**config.mk**
```make
export PLATFORM = asap7
export DESIGN_NAME = fuzzy_quantizer
export DESIGN_NICKNAME = d
export VERILOG_FILES = /design/src/rtl/fuzzy_quantizer.sv
export SDC_FILE = /design/constraint.sdc
export NUM_CORES = 1
export LEC_CHECK = 0
export BUFFER_PORTS_ARGS = -buffer_cell BUFx4_ASAP7_75t_R
export CAP_MARGIN = 30
export CORE_MARGIN = 0.5
export CORE_UTILIZATION = 56
export CORNER = TC
export CTS_CLUSTER_SIZE = 20
export DETAILED_ROUTE_END_ITERATION = 8
export GPL_TIMING_DRIVEN = 0
export PLACE_DENSITY = 0.77
export SLEW_MARGIN = 25
export SYNTH_ARGS = -nofsm -noshare
export SYNTH_HDL_FRONTEND = slang
export SYNTH_SLANG_ARGS = --single-unit
```
**constraint.sdc**
```tcl
# times in ps, capacitances in fF
create_clock -name clk -period 670 [get_ports clk]
set_input_delay 134 -clock clk [delete_from_list [all_inputs] [get_ports clk]]
set_output_delay 134 -clock clk [all_outputs]
set_load 1 [all_outputs]
```
**src/rtl/fuzzy_quantizer.sv**
```systemverilog
// Multi-channel fuzzifier: binary search of a signed sample against a programmable threshold table.
// Optional hysteresis stage is enabled by defining FUZZ_HYST_EN.
module fuzzy_quantizer #(
    parameter int unsigned DW   = 16,
    parameter int unsigned NLEV = 49,
    parameter int unsigned IW   = 7,
    parameter int unsigned NCH  = 2,
    parameter int unsigned STEP = 4,
    parameter int unsigned HYST = 2
) (
    input  logic                     clk,
    input  logic                     rst,
    input  logic                     cfg_we,
    input  logic [IW-1:0]            cfg_addr,
    input  logic [DW-1:0]            cfg_data,
    output logic                     cfg_busy,
    input  logic                     in_valid,
    output logic                     in_ready,
    input  logic [$clog2(NCH)-1:0]   in_ch,
    input  logic [DW-1:0]            in_data,
    output logic                     out_valid,
    input  logic                     out_ready,
    output logic [$clog2(NCH)-1:0]   out_ch,
    output logic [IW-1:0]            out_idx
);
    localparam int unsigned CW   = $clog2(NCH);
    localparam int unsigned ITER = $clog2(NLEV);
    localparam int unsigned AW   = $clog2(NLEV - 1);
    localparam int unsigned CNTW = $clog2(ITER + 1);
    localparam int unsigned MIDL = (NLEV - 1) / 2;

    // Elaboration-time parameter sanity
    if ((1 << IW) < NLEV) begin : g_chk_iw
        $error("IW too small for NLEV");
    end
    if (NCH < 2) begin : g_chk_nch
        $error("NCH must be at least 2");
    end
    if (HYST >= (1 << (DW - 1))) begin : g_chk_hyst
        $error("HYST exceeds sample range");
    end

`ifdef FUZZ_HYST_EN
    typedef enum logic [1:0] {S_IDLE, S_SEARCH, S_HYST, S_DONE} state_t;
`else
    typedef enum logic [1:0] {S_IDLE, S_SEARCH, S_DONE} state_t;
`endif

    state_t                 state, state_n;
    logic [CNTW-1:0]        cnt, cnt_n;
    logic [IW-1:0]          lo, lo_n, hi, hi_n, mid;
    logic [IW:0]            sum;
    logic [DW-1:0]          x, x_n;
    logic [CW-1:0]          ch, ch_n;
    logic                   ov_n, rdy_n, busy_n, wr_en;
    logic [IW-1:0]          oi_n;
    logic [CW-1:0]          oc_n;
    logic signed [DW-1:0]   t [NLEV-1];
    logic signed [DW-1:0]   t_mid;
    logic signed [DW:0]     x_ext, tm_ext;
    logic                   le_mid;

`ifdef FUZZ_HYST_EN
    logic [IW-1:0]          prev [NCH];
    logic [IW-1:0]          p, hres;
    logic signed [DW-1:0]   tp, tr;
    logic signed [DW+1:0]   x2, tp2, tr2, hyst2;
    logic                   ch_ok, hold, prev_we;

    // Suppress single-level moves that stay within HYST of the crossed threshold
    always_comb begin
        ch_ok = ({1'b0, ch} < (CW+1)'(NCH));
        p     = prev[ch];
        tp    = t[AW'(p)];
        tr    = t[AW'(lo)];
        x2    = {{2{x[DW-1]}}, x};
        tp2   = {{2{tp[DW-1]}}, tp};
        tr2   = {{2{tr[DW-1]}}, tr};
        hyst2 = (DW+2)'(HYST);
        hold  = ch_ok && (((lo == p + IW'(1)) && (x2 <= tp2 + hyst2)) ||
                          ((lo + IW'(1) == p) && (x2 > tr2 - hyst2)));
        hres  = hold ? p : lo;
    end
`endif

    always_comb begin
        state_n = state;
        cnt_n   = cnt;
        lo_n    = lo;
        hi_n    = hi;
        x_n     = x;
        ch_n    = ch;
        ov_n    = out_valid;
        oi_n    = out_idx;
        oc_n    = out_ch;
        wr_en   = 1'b0;
`ifdef FUZZ_HYST_EN
        prev_we = 1'b0;
`endif
        sum     = {1'b0, lo} + {1'b0, hi};
        mid     = IW'(sum >> 1);
        t_mid   = t[AW'(mid)];
        x_ext   = {x[DW-1], x};
        tm_ext  = {t_mid[DW-1], t_mid};
        le_mid  = (x_ext <= tm_ext);

        case (state)
            S_IDLE: begin
                wr_en = cfg_we && (cfg_addr < IW'(NLEV - 1));
                if (in_valid) begin
                    state_n = S_SEARCH;
                    x_n     = in_data;
                    ch_n    = in_ch;
                    lo_n    = '0;
                    hi_n    = IW'(NLEV - 1);
                    cnt_n   = '0;
                end
            end
            S_SEARCH: begin
                if (lo != hi) begin
                    if (le_mid) hi_n = mid;
                    else        lo_n = mid + IW'(1);
                end
                cnt_n = cnt + CNTW'(1);
                if (cnt == CNTW'(ITER - 1)) begin
`ifdef FUZZ_HYST_EN
                    state_n = S_HYST;
`else
                    state_n = S_DONE;
                    ov_n    = 1'b1;
                    oi_n    = lo_n;
                    oc_n    = ch;
`endif
                end
            end
`ifdef FUZZ_HYST_EN
            S_HYST: begin
                state_n = S_DONE;
                ov_n    = 1'b1;
                oi_n    = hres;
                oc_n    = ch;
                prev_we = ch_ok;
            end
`endif
            S_DONE: begin
                if (out_ready) begin
                    state_n = S_IDLE;
                    ov_n    = 1'b0;
                end
            end
            default: state_n = S_IDLE;
        endcase

        rdy_n  = (state_n == S_IDLE);
        busy_n = (state_n != S_IDLE);
    end

    always_ff @(posedge clk or negedge rst) begin
        if (!rst) begin
            state     <= S_IDLE;
            cnt       <= '0;
            lo        <= '0;
            hi        <= '0;
            x         <= '0;
            ch        <= '0;
            out_valid <= 1'b0;
            out_idx   <= '0;
            out_ch    <= '0;
            in_ready  <= 1'b1;
            cfg_busy  <= 1'b0;
        end else begin
            state     <= state_n;
            cnt       <= cnt_n;
            lo        <= lo_n;
            hi        <= hi_n;
            x         <= x_n;
            ch        <= ch_n;
            out_valid <= ov_n;
            out_idx   <= oi_n;
            out_ch    <= oc_n;
            in_ready  <= rdy_n;
            cfg_busy  <= busy_n;
        end
    end

    // Threshold table; reset default is an evenly spaced ramp centred on level MIDL
    always_ff @(posedge clk or negedge rst) begin
        if (!rst) begin
            for (int k = 0; k < int'(NLEV) - 1; k++)
                t[AW'(k)] <= DW'((k - int'(MIDL)) * int'(STEP));
        end else if (wr_en) begin
            t[AW'(cfg_addr)] <= cfg_data;
        end
    end

`ifdef FUZZ_HYST_EN
    always_ff @(posedge clk or negedge rst) begin
        if (!rst) begin
            for (int c = 0; c < int'(NCH); c++)
                prev[CW'(c)] <= IW'(MIDL);
        end else if (prev_we) begin
            prev[ch] <= hres;
        end
    end
`endif

endmodule
```
**asap7_excerpts/config.mk**
```make
# From asap7/config.mk (excerpt)
# The design's config.mk overrides what is set with ?=.
export DONT_USE_CELLS          = *x1p*_ASAP7* *xp*_ASAP7*
export DONT_USE_CELLS          += SDF* ICG*
export IO_PLACER_H             ?= M4
export IO_PLACER_V             ?= M5
export PLACE_DENSITY ?= 0.60
export MIN_ROUTING_LAYER       ?= M2
export MIN_CLK_ROUTING_LAYER   ?= M4
export MAX_ROUTING_LAYER       ?= M7
```
**asap7_excerpts/tech.lef**
```lef
# From asap7/lef/asap7_tech_1x_201209.lef (excerpt)
LAYER M1
  TYPE ROUTING ;
  DIRECTION VERTICAL ;
  PITCH 0.036 ;
  WIDTH 0.018 ;
END M1
LAYER M2
  TYPE ROUTING ;
  DIRECTION HORIZONTAL ;
  WIDTH 0.018 ;
  PITCH 0.045 0.036 ;
END M2
LAYER M3
  TYPE ROUTING ;
  DIRECTION VERTICAL ;
  PITCH 0.036 ;
  WIDTH 0.018 ;
END M3
LAYER M4
  TYPE ROUTING ;
  DIRECTION HORIZONTAL ;
  PITCH 0.048 ;
  WIDTH 0.024 ;
END M4
LAYER M5
  TYPE ROUTING ;
  DIRECTION VERTICAL ;
  PITCH 0.048 ;
  WIDTH 0.024 ;
END M5
LAYER M6
  TYPE ROUTING ;
  DIRECTION HORIZONTAL ;
  PITCH 0.064 ;
  WIDTH 0.032 ;
END M6
LAYER M7
  TYPE ROUTING ;
  DIRECTION VERTICAL ;
  PITCH 0.064 ;
  WIDTH 0.032 ;
  TYPE ROUTING ;
  DIRECTION VERTICAL ;
END M7
# From asap7/lef/asap7sc7p5t_28_R_1x_220121a.lef (excerpt)
SITE asap7sc7p5t
  CLASS CORE ;
  SIZE 0.054 BY 0.270 ;
END asap7sc7p5t
```
**asap7_excerpts/setRC.tcl**
```tcl
# From asap7/setRC.tcl (excerpt)
# kohm/um and fF/um, for estimates until the routed wires are extracted.
set_layer_rc -layer M2 -resistance 4.62311E-02 -capacitance 1.84542E-01
set_layer_rc -layer M3 -resistance 3.63251E-02 -capacitance 1.53955E-01
set_layer_rc -layer M4 -resistance 2.03083E-02 -capacitance 1.89434E-01
set_layer_rc -layer M5 -resistance 1.93005E-02 -capacitance 1.71593E-01
set_layer_rc -layer M6 -resistance 1.18619E-02 -capacitance 1.76146E-01
set_layer_rc -layer M7 -resistance 1.25311E-02 -capacitance 1.47030E-01
set_wire_rc -signal -resistance 3.23151E-02 -capacitance 1.73323E-01
set_wire_rc -clock -resistance 5.13971E-02 -capacitance 1.44549E-01
```
**asap7_excerpts/cells.lib**
```liberty
/* Excerpt of the cell library that the flow read, with its values unchanged. It holds, for a
   selection of cell families, the type with the most total area after synthesis of the first run.
   It also covers part of the worst setup path after synthesis of the first run. Some of that path's
   arcs have their delay table, in full. Of an arc's conditions, only those that set its delay on
   the path are kept. All files have the units and conditions of the first. Other cells, attributes
   and tables are omitted. */
/* asap7/lib/NLDM/asap7sc7p5t_AO_RVT_TT_nldm_211120.lib.gz */
library (asap7sc7p5t_AO_RVT_TT_nldm_211120) {
  delay_model : table_lookup;
  capacitive_load_unit (1,ff);
  leakage_power_unit : "1pW";
  time_unit : "1ps";
  voltage_unit : "1V";
  nom_temperature : 25;
  nom_voltage : 0.7;
  operating_conditions (PVT_0P7V_25C) {
    process : 1;
    temperature : 25;
    voltage : 0.7;
  }
  cell (AO21x1_ASAP7_75t_R) {
    area : 0.08748;
    leakage_power () {
      value : 121.333;
    }
    pin (Y) {
      direction : output;
      function : "(A1 * A2) + (B)";
      max_capacitance : 46.08;
    }
    pin (A1) {
      direction : input;
      capacitance : 0.556025;
    }
    pin (A2) {
      direction : input;
      capacitance : 0.57002;
    }
    pin (B) {
      direction : input;
      capacitance : 0.570737;
    }
  }
}
/* asap7/lib/NLDM/asap7sc7p5t_INVBUF_RVT_TT_nldm_220122.lib.gz */
library (asap7sc7p5t_INVBUF_RVT_TT_nldm_211120) {
  lu_table_template (delay_template_7x7_x1) {
    variable_1 : input_net_transition;
    variable_2 : total_output_net_capacitance;
  }
  cell (BUFx2_ASAP7_75t_R) {
    area : 0.0729;
    pin (Y) {
      direction : output;
      function : "A";
      max_capacitance : 92.16;
      timing () {
        related_pin : "A";
        timing_sense : positive_unate;
        timing_type : combinational;
        cell_fall (delay_template_7x7_x1) {
          index_1 ("5, 10, 20, 40, 80, 160, 320");
          index_2 ("1.44, 2.88, 5.76, 11.52, 23.04, 46.08, 92.16");
          values ( \
            "18.469, 21.5177, 26.7805, 36.4587, 55.2937, 92.8053, 167.651", \
            "20.1543, 23.2247, 28.4881, 38.1668, 57.0363, 94.5265, 169.396", \
            "23.8343, 26.8191, 32.0155, 41.7962, 60.6564, 98.2173, 173.081", \
            "30.2713, 33.4216, 38.7057, 48.4234, 67.1997, 104.667, 179.54", \
            "39.1506, 42.5447, 48.1008, 57.9234, 76.8625, 114.324, 189.127", \
            "51.4428, 55.2048, 61.1634, 71.2342, 90.1515, 127.804, 202.553", \
            "67.8243, 72.1925, 78.8022, 89.4095, 108.375, 145.638, 220.33" \
          );
        }
      }
    }
    pin (A) {
      direction : input;
      capacitance : 0.534279;
    }
  }
}
/* asap7/lib/NLDM/asap7sc7p5t_SEQ_RVT_TT_nldm_220123.lib */
library (asap7sc7p5t_SEQ_RVT_TT_nldm_220123) {
  cell (DFFASRHQNx1_ASAP7_75t_R) {
    area : 0.37908;
    leakage_power () {
      value : 288.555;
    }
    pin (QN) {
      direction : output;
      function : "IQN";
      max_capacitance : 46.08;
    }
    pin (CLK) {
      direction : input;
      capacitance : 0.462899;
    }
    pin (D) {
      direction : input;
      capacitance : 0.561679;
    }
    pin (RESETN) {
      direction : input;
      capacitance : 0.73979;
    }
    pin (SETN) {
      direction : input;
      capacitance : 1.07945;
    }
    ff (IQN,IQNN) {
      clear : "!SETN";
      clocked_on : "CLK";
      next_state : "!D";
      preset : "!RESETN";
    }
  }
}
/* asap7/lib/NLDM/asap7sc7p5t_SIMPLE_RVT_TT_nldm_211120.lib.gz */
library (asap7sc7p5t_SIMPLE_RVT_TT_nldm_211120) {
  lu_table_template (delay_template_7x7_x1) {
    variable_1 : input_net_transition;
    variable_2 : total_output_net_capacitance;
  }
  cell (AND2x2_ASAP7_75t_R) {
    area : 0.08748;
    pin (Y) {
      direction : output;
      function : "(A * B)";
      max_capacitance : 92.16;
      timing () {
        related_pin : "B";
        timing_sense : positive_unate;
        timing_type : combinational;
        cell_rise (delay_template_7x7_x1) {
          index_1 ("5, 10, 20, 40, 80, 160, 320");
          index_2 ("1.44, 2.88, 5.76, 11.52, 23.04, 46.08, 92.16");
          values ( \
            "19.3874, 22.9997, 29.2926, 41.028, 63.9819, 109.645, 200.823", \
            "21.042, 24.6474, 30.9179, 42.684, 65.5665, 111.298, 202.421", \
            "24.0901, 27.6689, 33.958, 45.7099, 68.6626, 114.338, 205.529", \
            "29.1856, 32.8519, 39.2134, 50.9233, 73.883, 119.549, 210.757", \
            "35.9253, 39.6315, 46.0417, 57.8838, 80.9535, 126.654, 217.862", \
            "44.7857, 48.6958, 55.1477, 66.9493, 90.0904, 136.087, 227.247", \
            "55.5272, 59.9823, 66.7524, 78.5316, 101.355, 147.208, 238.648" \
          );
        }
      }
    }
    pin (A) {
      direction : input;
      capacitance : 0.483326;
    }
    pin (B) {
      direction : input;
      capacitance : 0.526322;
    }
  }
  cell (FAx1_ASAP7_75t_R) {
    area : 0.20412;
    pin (CON) {
      direction : output;
      function : "(!A * !B) + (!A * !CI) + (!B * !CI)";
      max_capacitance : 46.08;
      timing () {
        related_pin : "A";
        timing_sense : negative_unate;
        timing_type : combinational;
        when : "(!B * CI)";
        cell_fall (delay_template_7x7_x1) {
          index_1 ("5, 10, 20, 40, 80, 160, 320");
          index_2 ("0.72, 1.44, 2.88, 5.76, 11.52, 23.04, 46.08");
          values ( \
            "14.7375, 18.9506, 27.2955, 43.91, 77.0588, 143.327, 275.834", \
            "16.1809, 20.398, 28.7557, 45.3669, 78.5179, 144.797, 277.306", \
            "18.7123, 22.9261, 31.3277, 47.9456, 81.1168, 147.38, 279.917", \
            "22.7985, 27.4998, 36.1978, 52.8361, 86.0191, 152.272, 284.636", \
            "28.7793, 34.4601, 44.5073, 62.4114, 95.6877, 161.783, 294.456", \
            "36.8227, 44.2749, 56.6716, 77.9766, 114.517, 180.353, 313.023", \
            "46.5717, 56.7031, 73.5959, 101.069, 144.924, 218.833, 352.046" \
          );
        }
      }
    }
    pin (SN) {
      direction : output;
      function : "(A * B * !CI) + (A * !B * CI) + (!A * B * CI) + (!A * !B * !CI)";
      max_capacitance : 46.08;
    }
    pin (A) {
      direction : input;
      capacitance : 1.82696;
    }
    pin (B) {
      direction : input;
      capacitance : 1.99671;
    }
    pin (CI) {
      direction : input;
      capacitance : 1.49446;
    }
  }
  cell (NOR2x1_ASAP7_75t_R) {
    area : 0.08748;
    leakage_power () {
      value : 82.0628;
    }
    pin (Y) {
      direction : output;
      function : "(!A * !B)";
      max_capacitance : 46.08;
    }
    pin (A) {
      direction : input;
      capacitance : 1.00136;
    }
    pin (B) {
      direction : input;
      capacitance : 1.01718;
    }
  }
}
```
# The excerpt's cells in the synthesized netlist of the first run
[synth_cell_usage]
columns = ["cell", "n", "area_um2"]
rows = [
  ["DFFASRHQNx1", 559, 211.906],
  ["AO21x1", 854, 74.708],
  ["NOR2x1", 799, 69.897],
  ["BUFx2", 493, 35.940],
  ["AND2x2", 91, 7.961],
  ["FAx1", 2, 0.408],
  ["other types (40)", 2159, 258.124],
  ["all cells", 4957, 658.943],
]

# Cell delays on the worst setup path before layout of the first run
# OpenSTA, ideal clock, no wires.
[synth_launch]
path_type = "reg2reg"
launch_clock_arrival_ps = 0.0
[synth_arcs]
columns = ["cell", "arc", "edges", "in_slew_ps", "fanout", "load_cap_fF", "arc_delay_ps"]
rows = [
  ["DFFASRHQNx1", "CLK to QN", "rise to fall", 0.0, 5, 3.86, 70.1],
  ["INVx1", "A to Y", "fall to rise", 44.4, 3, 2.84, 29.2],
  ["FAx1", "A to CON", "rise to fall", 34.8, 4, 3.63, 39.3],
  ["MAJx2", "C to Y", "fall to fall", 58.9, 1, 0.96, 39.3],
  ["MAJx2", "C to Y", "fall to fall", 11.1, 3, 2.85, 32.5],
  ["MAJx2", "C to Y", "fall to fall", 17.7, 1, 0.96, 29.7],
  ["MAJx2", "C to Y", "fall to fall", 11.6, 1, 0.62, 27.2],
  ["INVx1", "A to Y", "fall to rise", 10.1, 1, 1.49, 11.9],
  ["FAx1", "CI to SN", "rise to rise", 16.0, 5, 2.66, 72.1],
  ["INVx1", "A to Y", "rise to fall", 84.3, 3, 1.56, 24.9],
  ["AND2x2", "A to Y", "fall to fall", 28.5, 7, 3.92, 33.3],
  ["BUFx2", "A to Y", "fall to fall", 18.3, 10, 10.28, 39.1],
  ["AO222x2", "C1 to Y", "fall to fall", 38.4, 2, 1.46, 49.1],
  ["XNOR2x2", "B to Y", "fall to rise", 15.8, 2, 1.08, 30.7],
  ["AND2x2", "B to Y", "rise to rise", 11.1, 3, 2.05, 22.9],
  ["AO221x1", "A1 to Y", "rise to rise", 14.4, 2, 1.54, 33.2],
  ["AO21x2", "A2 to Y", "rise to rise", 20.3, 4, 3.66, 30.4],
  ["BUFx3", "A to Y", "rise to rise", 21.5, 10, 6.44, 28.3],
  ["AND4x1", "B to Y", "rise to rise", 23.1, 1, 0.86, 32.7],
  ["AO211x2", "C to Y", "rise to rise", 16.2, 1, 0.56, 22.8],
]
[synth_capture]
arrival_time_ps = 698.5
t_required_ps = 651.0
path_slack_ps = -47.5

==> results.sh, run 1 <==
export IMPL_multi_input_area_um2=322
export IMPL_route_m4_wl_um=5580
export IMPL_pre_cts_slack_ps=-175
export IMPL_worstPathRequired_ps=759
export IMPL_syn_area_per_cell_um2=0.133
export IMPL_rsz0062_at_grt="true"
export IMPL_cts_root_buf="BUFx8"
export IMPL_die_x_um=35.3
export IMPL_violations="negative setup slack"
export IMPL_grt_pass1_wl_um=33400
export IMPL_yosys_area_top_type="DFFASRHQNx1"
export IMPL_dr_pass1_iters=5
export IMPL_avgRoutedWirePerCell_um=4.19
export IMPL_final_nets=5717
export IMPL_power_density_mw_per_mm2=14500
export IMPL_final_fill_count=6013
export IMPL_dpl_hpwl_um=17500
export IMPL_portBuffers=40
export IMPL_finalCritPeriodShare_pct=105
export IMPL_hold_buffers=0
export IMPL_final_common_cell="AO21x1"
export IMPL_mostFrequentLayoutCells="AO21x1, NOR2x1, DFFASRHQNx1, TIEHIx1, OR4x1"
export IMPL_fin_setup_tns_ps=-569
export IMPL_synth_cell_types=46
export IMPL_die_y_um=35.3
export IMPL_cts_sinks=815
export IMPL_tightestPinTransition_ps=254
export IMPL_wl_m2_um=6270
export IMPL_fin_total_pwr_mw=10.6
export IMPL_netlist_instances=4957
export IMPL_setup_ws_ps=-36.0
export IMPL_grt_max_degree=100
export IMPL_setup_violations=21
export IMPL_vias=57100
export IMPL_diodes=0
export IMPL_syn_to_final_growth_pct=11.7
export IMPL_drive_gt1_share_pct=21.5
export IMPL_r2r_slack_ps=-36
export IMPL_ys_ff_latch=815
export IMPL_drtIter0Drc=1982
export IMPL_synth_ff_type="DFFASRHQNx1"
export IMPL_clk_latency_ps=111
export IMPL_cts_tree="done"
export IMPL_ir_worst_vdd_v=0.00902
export IMPL_clockBufferDepth=3
export IMPL_worst_clock_skew_ps=12.2
export IMPL_final_seq_area_um2=287
export IMPL_worstSetupStartpointType="register"
export IMPL_hold_viol_final=0
export IMPL_numCtsBuffers=47
export IMPL_initial_core_util_pct=56.6
export IMPL_relSlewSlack_pct=20.6
export IMPL_worstSetupPathType="reg -> reg"
export IMPL_synth_top_cell_area_share_pct=32.2
export IMPL_die_area_mm2=0.00125
export IMPL_core_mm2=0.00116
export IMPL_leakage_nw=597
export IMPL_cp_end_kind="register"
export IMPL_maxCapViolCount=0
export IMPL_netlist_top_cells_area="DFFASRHQNx1, AO21x1, DFFHQNx1"
export IMPL_synth_async_sr_flop_share_pct=68.6
export IMPL_status="finished, violations left"
export IMPL_m3_length_um=11200
export IMPL_netlist_area_um2=659
export IMPL_grt_overflow_total=0
export IMPL_period_minus_slack_ps=706
export IMPL_synth_yosys_seq_area_share_pct=43.5
export IMPL_grt_usage_pct=23.5
export IMPL_drt_wl_total_um=25200
export IMPL_hold_slack_ps=24.2
export IMPL_ios=56
export IMPL_ant_nets=0
export IMPL_num_rows=126
export IMPL_clock_fmax_mhz=1420
export IMPL_hp_class="in -> async"
export IMPL_drv_slew=0
export IMPL_vias_per_cell=9.49
export IMPL_grt_pass1_vias=46400
export IMPL_crit_arrival_ps=795
export IMPL_htree_levels=2
export IMPL_place_gp_congestion=0.716
export IMPL_drc=0
export IMPL_path_max_fanout=10
export IMPL_path_clk_slew_ps=16
export IMPL_yosysWarnings=2
## layer usage
metal	GRT usage [%]	up-vias	part of all wire [%]
M4	14.5	1153	22
M3	43.8	7688	44
M2	46.8	30000	25
M7	1.64	-	0.93
M5	10.6	163	6.9
M1	-	18000	-
M6	0.573	46	0.65
## state kept, by name (all words and copies together) (netlist names), 2 cells and up
signal   cells
cnt          3
hi           7
lo           7
out_idx      7
state        2
t          768
x           16
## power by group
group | leakage [nW] | total, mW | switching [mW] | internal (mW)
sequential | 168 | 1.72 | 0.135 | 1.58
combinational | 404 | 7.90 | 4.50 | 3.40
clock | 25.6 | 1.03 | 0.519 | 0.511
## synth_stat cells (14+ instances only)
| cell type | instances |
|---|---|
| OA21x2 | 55 |
| OR3x1 | 112 |
| AND2x2 | 91 |
| AO221x1 | 25 |
| AO21x1 | 854 |
| NAND2x1 | 254 |
| XNOR2x2 | 14 |
| OA211x2 | 259 |
| NOR2x1 | 799 |
| OR2x2 | 22 |
| DFFHQNx1 | 256 |
| INVx1 | 287 |
| AND3x1 | 111 |
| BUFx2 | 493 |
| BUFx3 | 23 |
| OR4x1 | 437 |
| AND4x1 | 136 |
| DFFASRHQNx1 | 559 |
| AOI21x1 | 20 |
| OAI21x1 | 49 |
## stage by stage
stage	utilization [%]	instances	area, um2
CTS	62.6	5979	729
global route	63.2	6012	736
finish	63.2	6012	736
global placement	59.9	5871	697
floorplan	-	5515	684
detailed placement	60.2	5878	701
## timing repair
action / in CTS / in global routing
cloned: 7 / 2
endpoints found under the setup margin: 21 / 21
pin swaps: 24 / 53
endpoints found under the hold margin: 0 / 0
resized for setup: 261 / 80
setup buffers: 19 / 32
## worst max-delay path: stages, from the launching register on
cell and delay [ps]:
DFFASRHQNx1 55, BUFx3 23, NOR2x2 13, FAx1 32, BUFx3 33, BUFx4f 24, XNOR2x1 31, BUFx6f 31
BUFx2 48, OR3x1 30, OA211x2 29, AOI211x1 40, OA21x2 40, OR4x1 48, NAND2x1 19, AND4x1 34
AO211x2 29, AO21x2 29, BUFx6f 25, AND4x1 31, AO211x2 25
## cell type report
cell class,count,share of cell area [%]
plain buffers,521,6.69
well taps,316,1.25
multi-input cells,3332,43.8
clock buffers,71,2.26
repair buffers,107,1.95
inverters,287,1.72
clock inverters,4,0.0456
tie cells,559,3.32
flip-flops and latches,815,38.9
## final timing paths
kind / depth (start not counted) / start / to
max in group asynchronous: 5 / rst / t[408]
max: 20 / lo[0] / lo[6]
min in group clk: 2 / in_data[12] / x[12]
min: 1 / rst / cnt[2]
min reg2reg: 1 / out_idx[5] / out_idx[5]
max reg2reg: 20 / lo[0] / lo[6]
## cell families after synthesis
kind of cell | count (synthesis) | synth area share, %
fa+ha+maj | 9 | 0.201
buf+inv | 810 | 7.80
other cells | 1 | 0.00664
compound gates | 1307 | 20.0
simple gates | 1992 | 28.0
xor+xnor | 23 | 0.564
flops | 815 | 43.5
(Power assumes the default switching activity.)
==> run 2, diff against run 1 <==
- HOLD_SLACK_MARGIN: not set -> 5.0
- RECOVER_POWER: not set -> 100
==> run 2 against run 1 <==
The flow finishes with violations (max-slew violations, negative setup slack). Register-to-register slack about the same. Setup slack got worse by 1.0 ps. Utilization decreased by 0.14 points. Combinational power about the same. Design area decreased by 0.22%. First-iteration DRC count decreased by 3.7%. Clock power about the same. Final cell count unchanged. Critical path depth unchanged. Clock-buffer cell count unchanged. Critical endpoint unchanged. Largest power group unchanged. Highest routed layer unchanged.
==> results.sh, run 2 (synthesis results as in run 1) <==
export IMPL_cpPeakStageDelay_ps=56
export IMPL_grt_pass1_vias=46400
export IMPL_diodes=0
export IMPL_die_area_mm2=0.00125
export IMPL_drv_slew=267
export IMPL_period_minus_slack_ps=707
export IMPL_syn_to_final_growth_pct=11.4
export IMPL_numCtsBuffers=47
export IMPL_grt_overflow_total=0
export IMPL_relSlewSlack_pct=-57.2
export IMPL_drc=0
export IMPL_power_frac_seq_pct=16.1
export IMPL_ant_nets=0
export IMPL_grt_max_degree=100
export IMPL_die_x_um=35.3
export IMPL_tightestPinTransition_ps=503
export IMPL_dpl_hpwl_um=17500
export IMPL_power_density_mw_per_mm2=14500
export IMPL_clock_fmax_mhz=1410
export IMPL_final_cells=6012
export IMPL_power_frac_comb_pct=74.2
export IMPL_cp_end_kind="register"
export IMPL_vias_per_cell=9.50
export IMPL_avgRoutedWirePerCell_um=4.19
export IMPL_drive_gt1_share_pct=21.5
export IMPL_path_max_fanout=10
export IMPL_path_clk_slew_ps=17
export IMPL_dr_pass1_iters=8
export IMPL_htree_levels=2
export IMPL_p_sw_share_pct=48.4
export IMPL_hold_viol_final=0
export IMPL_final_common_cell="AO21x1"
export IMPL_pwr_share_clk_pct=9.7
export IMPL_largest_register="t"
export IMPL_cts_root_buf="BUFx8"
export IMPL_portBuffers=40
export IMPL_leakage_nw=595
export IMPL_largest_reg_flops=768
export IMPL_setup_ws_ps=-37.0
export IMPL_setup_violations=84
export IMPL_place_inst=5878
export IMPL_rsz0062_at_grt="true"
export IMPL_maxCapViolCount=0
export IMPL_mostFrequentLayoutCells="AO21x1, NOR2x1, DFFASRHQNx1, TIEHIx1, OR4x1"
export IMPL_finalCritPeriodShare_pct=106
export IMPL_core_mm2=0.00116
export IMPL_die_y_um=35.3
export IMPL_r2r_cells=20
export IMPL_vias=57100
export IMPL_grt_usage_pct=23.5
export IMPL_internal_power_mw=5.49
export IMPL_clk_latency_ps=111
export IMPL_pre_cts_slack_ps=-175
export IMPL_hp_class="in -> async"
export IMPL_final_nets=5717
export IMPL_ir_worst_vdd_v=0.00900
export IMPL_drt_wl_total_um=25200
export IMPL_placed_cell_area_um2=701
export IMPL_largest_registers="t: 768 flops, x: 16 flops"
export IMPL_drtIter0Drc=1908
export IMPL_cts_tree="done"
export IMPL_cts_sinks=815
export IMPL_worstSetupPathType="reg -> reg"
export IMPL_worst_clock_skew_ps=11.3
export IMPL_crit_chain="BUFx3, NOR2x2, FAx1, BUFx3, BUFx4f, XNOR2x1, BUFx6f, BUFx2, OA211x2, OR3x1, AO21x1, AND4x2, OR4x1, OA211x2, AND4x1, AO31x2, NOR2x2, BUFx6f, AND4x1, AO211x2"
export IMPL_grt_pass1_wl_um=33400
export IMPL_fin_util_pct=63.0
export IMPL_worstSetupStartpointType="register"
export IMPL_crit_arrival_ps=797
export IMPL_worstPathRequired_ps=760
export IMPL_status="finished, violations left"
export IMPL_violations="max-slew violations, negative setup slack"
export IMPL_clockBufferDepth=3
export IMPL_ios=56
export IMPL_final_cell_area_um2=734
export IMPL_p_sw_mw=5.15
export IMPL_cp_slowest_cell="DFFASRHQNx1"
export IMPL_place_gp_congestion=0.716
export IMPL_num_rows=126
export IMPL_initial_core_util_pct=56.6
-- run 2: cell types whose count changed in the layout (fill, tap and decap cells not counted) --
cell	delta
BUFx12	-1
BUFx2	+3
BUFx24	-4
BUFx3	+2
-- run 2: routing by layer --
| layer | routed length [um] | GRT usage (%) | up-vias |
|---|---|---|---|
| M2 | 6260 | 46.8 | 30100 |
| M4 | 5570 | 14.5 | 1133 |
| M7 | 231 | 1.64 | - |
| M3 | 11200 | 43.8 | 7726 |
| M5 | 1740 | 10.6 | 158 |
| M6 | 186 | 0.573 | 44 |
| M1 | - | - | 18000 |
-- run 2: repair_timing --
action,4_1_cts,5_1_grt
setup buffers,19,32
pin swaps,24,53
gates resized for setup,261,80
hold endpoints to repair,0,0
hold buffers,0,0
cloned,7,2
setup endpoints to repair,21,21
-- run 2: path summary, 6_finish.rpt --
kind | startpoint | end | slack, ps
setup / recovery | lo[0] | lo[6] | -37
hold / removal | rst | cnt[2] | 45
setup reg to reg | lo[0] | lo[6] | -37
hold reg to reg | out_idx[5] | out_idx[5] | 66
max in group asynchronous | rst | t[411] | -34
min in group clk | in_ch | ch | 54
-- run 2: critical path: cells and delay by family, from the launching register on --
kind	cells	cell delay [ps]
buffers and inverters	6	181
adder cells (fa/ha/maj)	1	25
flip-flops	1	56
AND/OR/NAND/NOR	7	197
XOR/XNOR	1	32
AO/OA/AOI/OAI	5	178
-- run 2: per-stage QoR --
step	hold WS, ps	TNS [ps]	power (mW)
2_1_floorplan	62.6	-229	6.79
3_3_place_gp	65.9	-299001	8.52
3_5_place_dp	66.7	-3554	8.56
4_1_cts	19.1	-227	10.0
5_1_grt	43.7	-1498	10.6
6_report	45.5	-1540	10.6
-- run 2: cell type report --
type / count / area (um2)
buffer: 521 / 49.2
clock buffer: 71 / 16.6
clock inverter: 4 / 0.335
fill: 6025 / 430
inverter: 287 / 12.7
multi-input combinational: 3332 / 322
sequential: 815 / 287
tap: 316 / 9.21
tie: 559 / 24.5
timing repair buffer: 107 / 12.8
-- run 2: power groups by stage --
stage	sequential (mW)	clock, mW	combinational, mW
2_1_floorplan	1.73	0	5.06
3_3_place_gp	1.76	0	6.76
3_5_place_dp	1.75	0	6.80
4_1_cts	1.72	1.01	7.28
5_1_grt	1.72	1.05	7.83
6_report	1.72	1.03	7.89
==> run 3, diff against run 2 <==
--- a/config.mk
+++ b/config.mk
@@ -17,5 +17,6 @@
 export PLACE_DENSITY = 0.77
 export RECOVER_POWER = 100
-export SLEW_MARGIN = 25
+export SETUP_SLACK_MARGIN = 20.0
+export SLEW_MARGIN = 20
 export SYNTH_ARGS = -nofsm -noshare
 export SYNTH_HDL_FRONTEND = slang
==> constraint.sdc (replaced) <==
# times in ps, capacitances in fF
create_clock -name clk -period 670 [get_ports clk]
set_input_delay 67 -clock clk [delete_from_list [all_inputs] [get_ports clk]]
set_output_delay 67 -clock clk [all_outputs]
set_load 1 [all_outputs]
==> run 3 against run 2 <==
The run ends with max-capacitance violations, max-slew violations, negative setup slack unresolved. Utilization shrank 0.10 points. Sequential share of layout area is 0.064 points higher. Maximum frequency about the same. Global-route usage is 0.055 points higher. Worst hold slack got worse by 36 ps. Combinational power down 2%. Critical path depth is 4 lower. Setup slack better by 0.48 ps. Sequential power about the same. Power is 1.5% lower. Clock power barely moved. Clock skew up 4.3 ps. Critical path type unchanged.
==> results.sh, run 3 (synthesis results as in run 1) <==
export IMPL_diodes=0
export IMPL_ios=56
export IMPL_setup_violations=21
export IMPL_rsz0062_at_grt="true"
export IMPL_htree_levels=2
export IMPL_wl_m2_um=6270
export IMPL_finalCritPeriodShare_pct=105
export IMPL_portBuffers=40
export IMPL_hold_viol_final=0
export IMPL_largest_registers="t: 768 flops, x: 16 flops"
export IMPL_cts_root_buf="BUFx8"
export IMPL_cpPeakStageDelay_ps=73
export IMPL_crit_arrival_ps=794
export IMPL_mostFrequentLayoutCells="AO21x1, NOR2x1, DFFASRHQNx1, TIEHIx1, BUFx2"
export IMPL_hp_class="in -> reg"
export IMPL_dpl_hpwl_um=17500
export IMPL_worstSetupStartpointType="register"
export IMPL_syn_to_final_growth_pct=11.2
export IMPL_vias_per_cell=9.47
export IMPL_largest_register="t"
export IMPL_r2r_start="hi[0]"
export IMPL_ant_nets=0
export IMPL_worstPathRequired_ps=757
export IMPL_final_fill_count=6059
export IMPL_grt_pass1_vias=46300
export IMPL_cts_sinks=815
export IMPL_largest_reg_flops=768
export IMPL_top_layer_used="M7"
export IMPL_cp_common_cell="BUFx3"
export IMPL_die_y_um=35.3
export IMPL_core_mm2=0.00116
export IMPL_r2r_cells=16
export IMPL_setup_worst_path_end="lo[4]"
export IMPL_drv_slew=471
export IMPL_cp_end_kind="register"
export IMPL_violations="max-capacitance violations, max-slew violations, negative setup slack"
export IMPL_grt_max_degree=101
export IMPL_worst_clock_skew_ps=15.6
export IMPL_cp_slowest_cell="DFFASRHQNx1"
export IMPL_placed_cell_area_um2=700
export IMPL_drtIter0Drc=2037
export IMPL_grt_usage_pct=23.6
export IMPL_drive_gt1_share_pct=21.8
export IMPL_clockBufferDepth=3
export IMPL_grt_pass1_wl_um=33500
export IMPL_cts_tree="done"
export IMPL_period_minus_slack_ps=706
export IMPL_path_max_fanout=10
export IMPL_pre_cts_slack_ps=-174
export IMPL_reg2reg_to="lo[4]"
export IMPL_worstSetupPathType="reg -> reg"
export IMPL_leakage_nw=590
export IMPL_r2r_slack_ps=-36
export IMPL_vias=57200
export IMPL_hold_slack_ps=9.54
export IMPL_relSlewSlack_pct=-66.5
export IMPL_setup_ws_ps=-36.5
export IMPL_power_density_mw_per_mm2=14300
export IMPL_route_m4_wl_um=5570
export IMPL_dr_pass1_iters=6
export IMPL_m3_length_um=11400
export IMPL_maxCapViolCount=3
export IMPL_num_rows=126
export IMPL_initial_core_util_pct=56.6
export IMPL_numCtsBuffers=47
export IMPL_drt_wl_total_um=25100
export IMPL_startpoint="hi[0]"
export IMPL_crit_chain="BUFx3, OR3x1, AO211x2, XOR2x2, BUFx3, BUFx2, OA31x2, OAI21x1, AO222x2, XNOR2x2, AND2x4, AO221x1, AO21x2, BUFx3, AND4x1, AO221x1"
export IMPL_drc=0
export IMPL_avgRoutedWirePerCell_um=4.16
export IMPL_final_common_cell="AO21x1"
export IMPL_path_clk_slew_ps=17
export IMPL_clock_fmax_mhz=1420
export IMPL_status="finished, violations left"
export IMPL_fin_util_pct=62.9
export IMPL_die_x_um=35.3
export IMPL_clk_latency_ps=114
export IMPL_die_area_mm2=0.00125
export IMPL_grt_overflow_total=0
export IMPL_final_cell_area_um2=733
export IMPL_ir_worst_vdd_v=0.00873
export IMPL_fin_setup_tns_ps=-666
export IMPL_place_gp_congestion=0.716
export IMPL_final_nets=5740
export IMPL_tightestPinTransition_ps=533
## run 3: worst min path at each step
stage / to / from / cells past startpoint
2_1_floorplan: in_ready / rst / 0
3_3_place_gp: out_idx[6] / out_idx[6] / 1
3_5_place_dp: out_idx[5] / out_idx[5] / 1
4_1_cts: t[39] / cfg_data[7] / 2
5_1_grt: t[39] / cfg_data[7] / 2
6_report: t[197] / cfg_data[5] / 3
## run 3: what timing repair did
action                     in CTS  in global routing
pin swaps                      23                 36
hold endpoints to repair      410                  0
hold buffers                   44                  0
setup buffers                  28                  5
gates cloned                    5                  0
setup endpoints to repair      21                 21
## run 3: metal layers
layer / track usage (%) / up-vias
M7: 0.0269 / -
M6: 0 / 6
M5: 9.81 / 94
M4: 13.4 / 1063
M3: 45.4 / 7752
M2: 48.4 / 30200
M1: - / 18100
## run 3: power breakdown
group          leakage, nW  total, mW  switching (mW)  internal [mW]
Clock                 25.4       1.03           0.520          0.507
Sequential             168       1.72           0.136           1.58
Combinational          396       7.74            4.47           3.27
## run 3: critical path, delay by kind of cell, from the launching register on
| family | cells | cell delay (ps) |
|---|---|---|
| AO/OA/AOI/OAI | 7 | 240 |
| XOR/XNOR | 2 | 93 |
| buffers and inverters | 4 | 168 |
| flip-flops | 1 | 73 |
| AND/OR/NAND/NOR | 3 | 87 |
## run 3: area by class of cell
class	count	area, um2	share of cell area (%)
Buffer	523	48.1	6.56
Clock buffer	73	16.5	2.26
Clock inverter	3	0.569	0.0776
Inverter	287	12.7	1.73
Multi-Input combinational cell	3331	322	44.0
Sequential cell	815	287	39.1
Tap cell	316	9.21	1.26
Tie cell	559	24.5	3.34
Timing Repair Buffer	129	12.7	1.74
## run 3: metrics by stage
stage | std cells | power, mW
6_report | 6036 | 10.5
5_1_grt | 6036 | 10.5
4_1_cts | 6030 | 10.0
3_5_place_dp | 5877 | 8.55
3_3_place_gp | 5871 | 8.52
2_1_floorplan | 5515 | 6.79
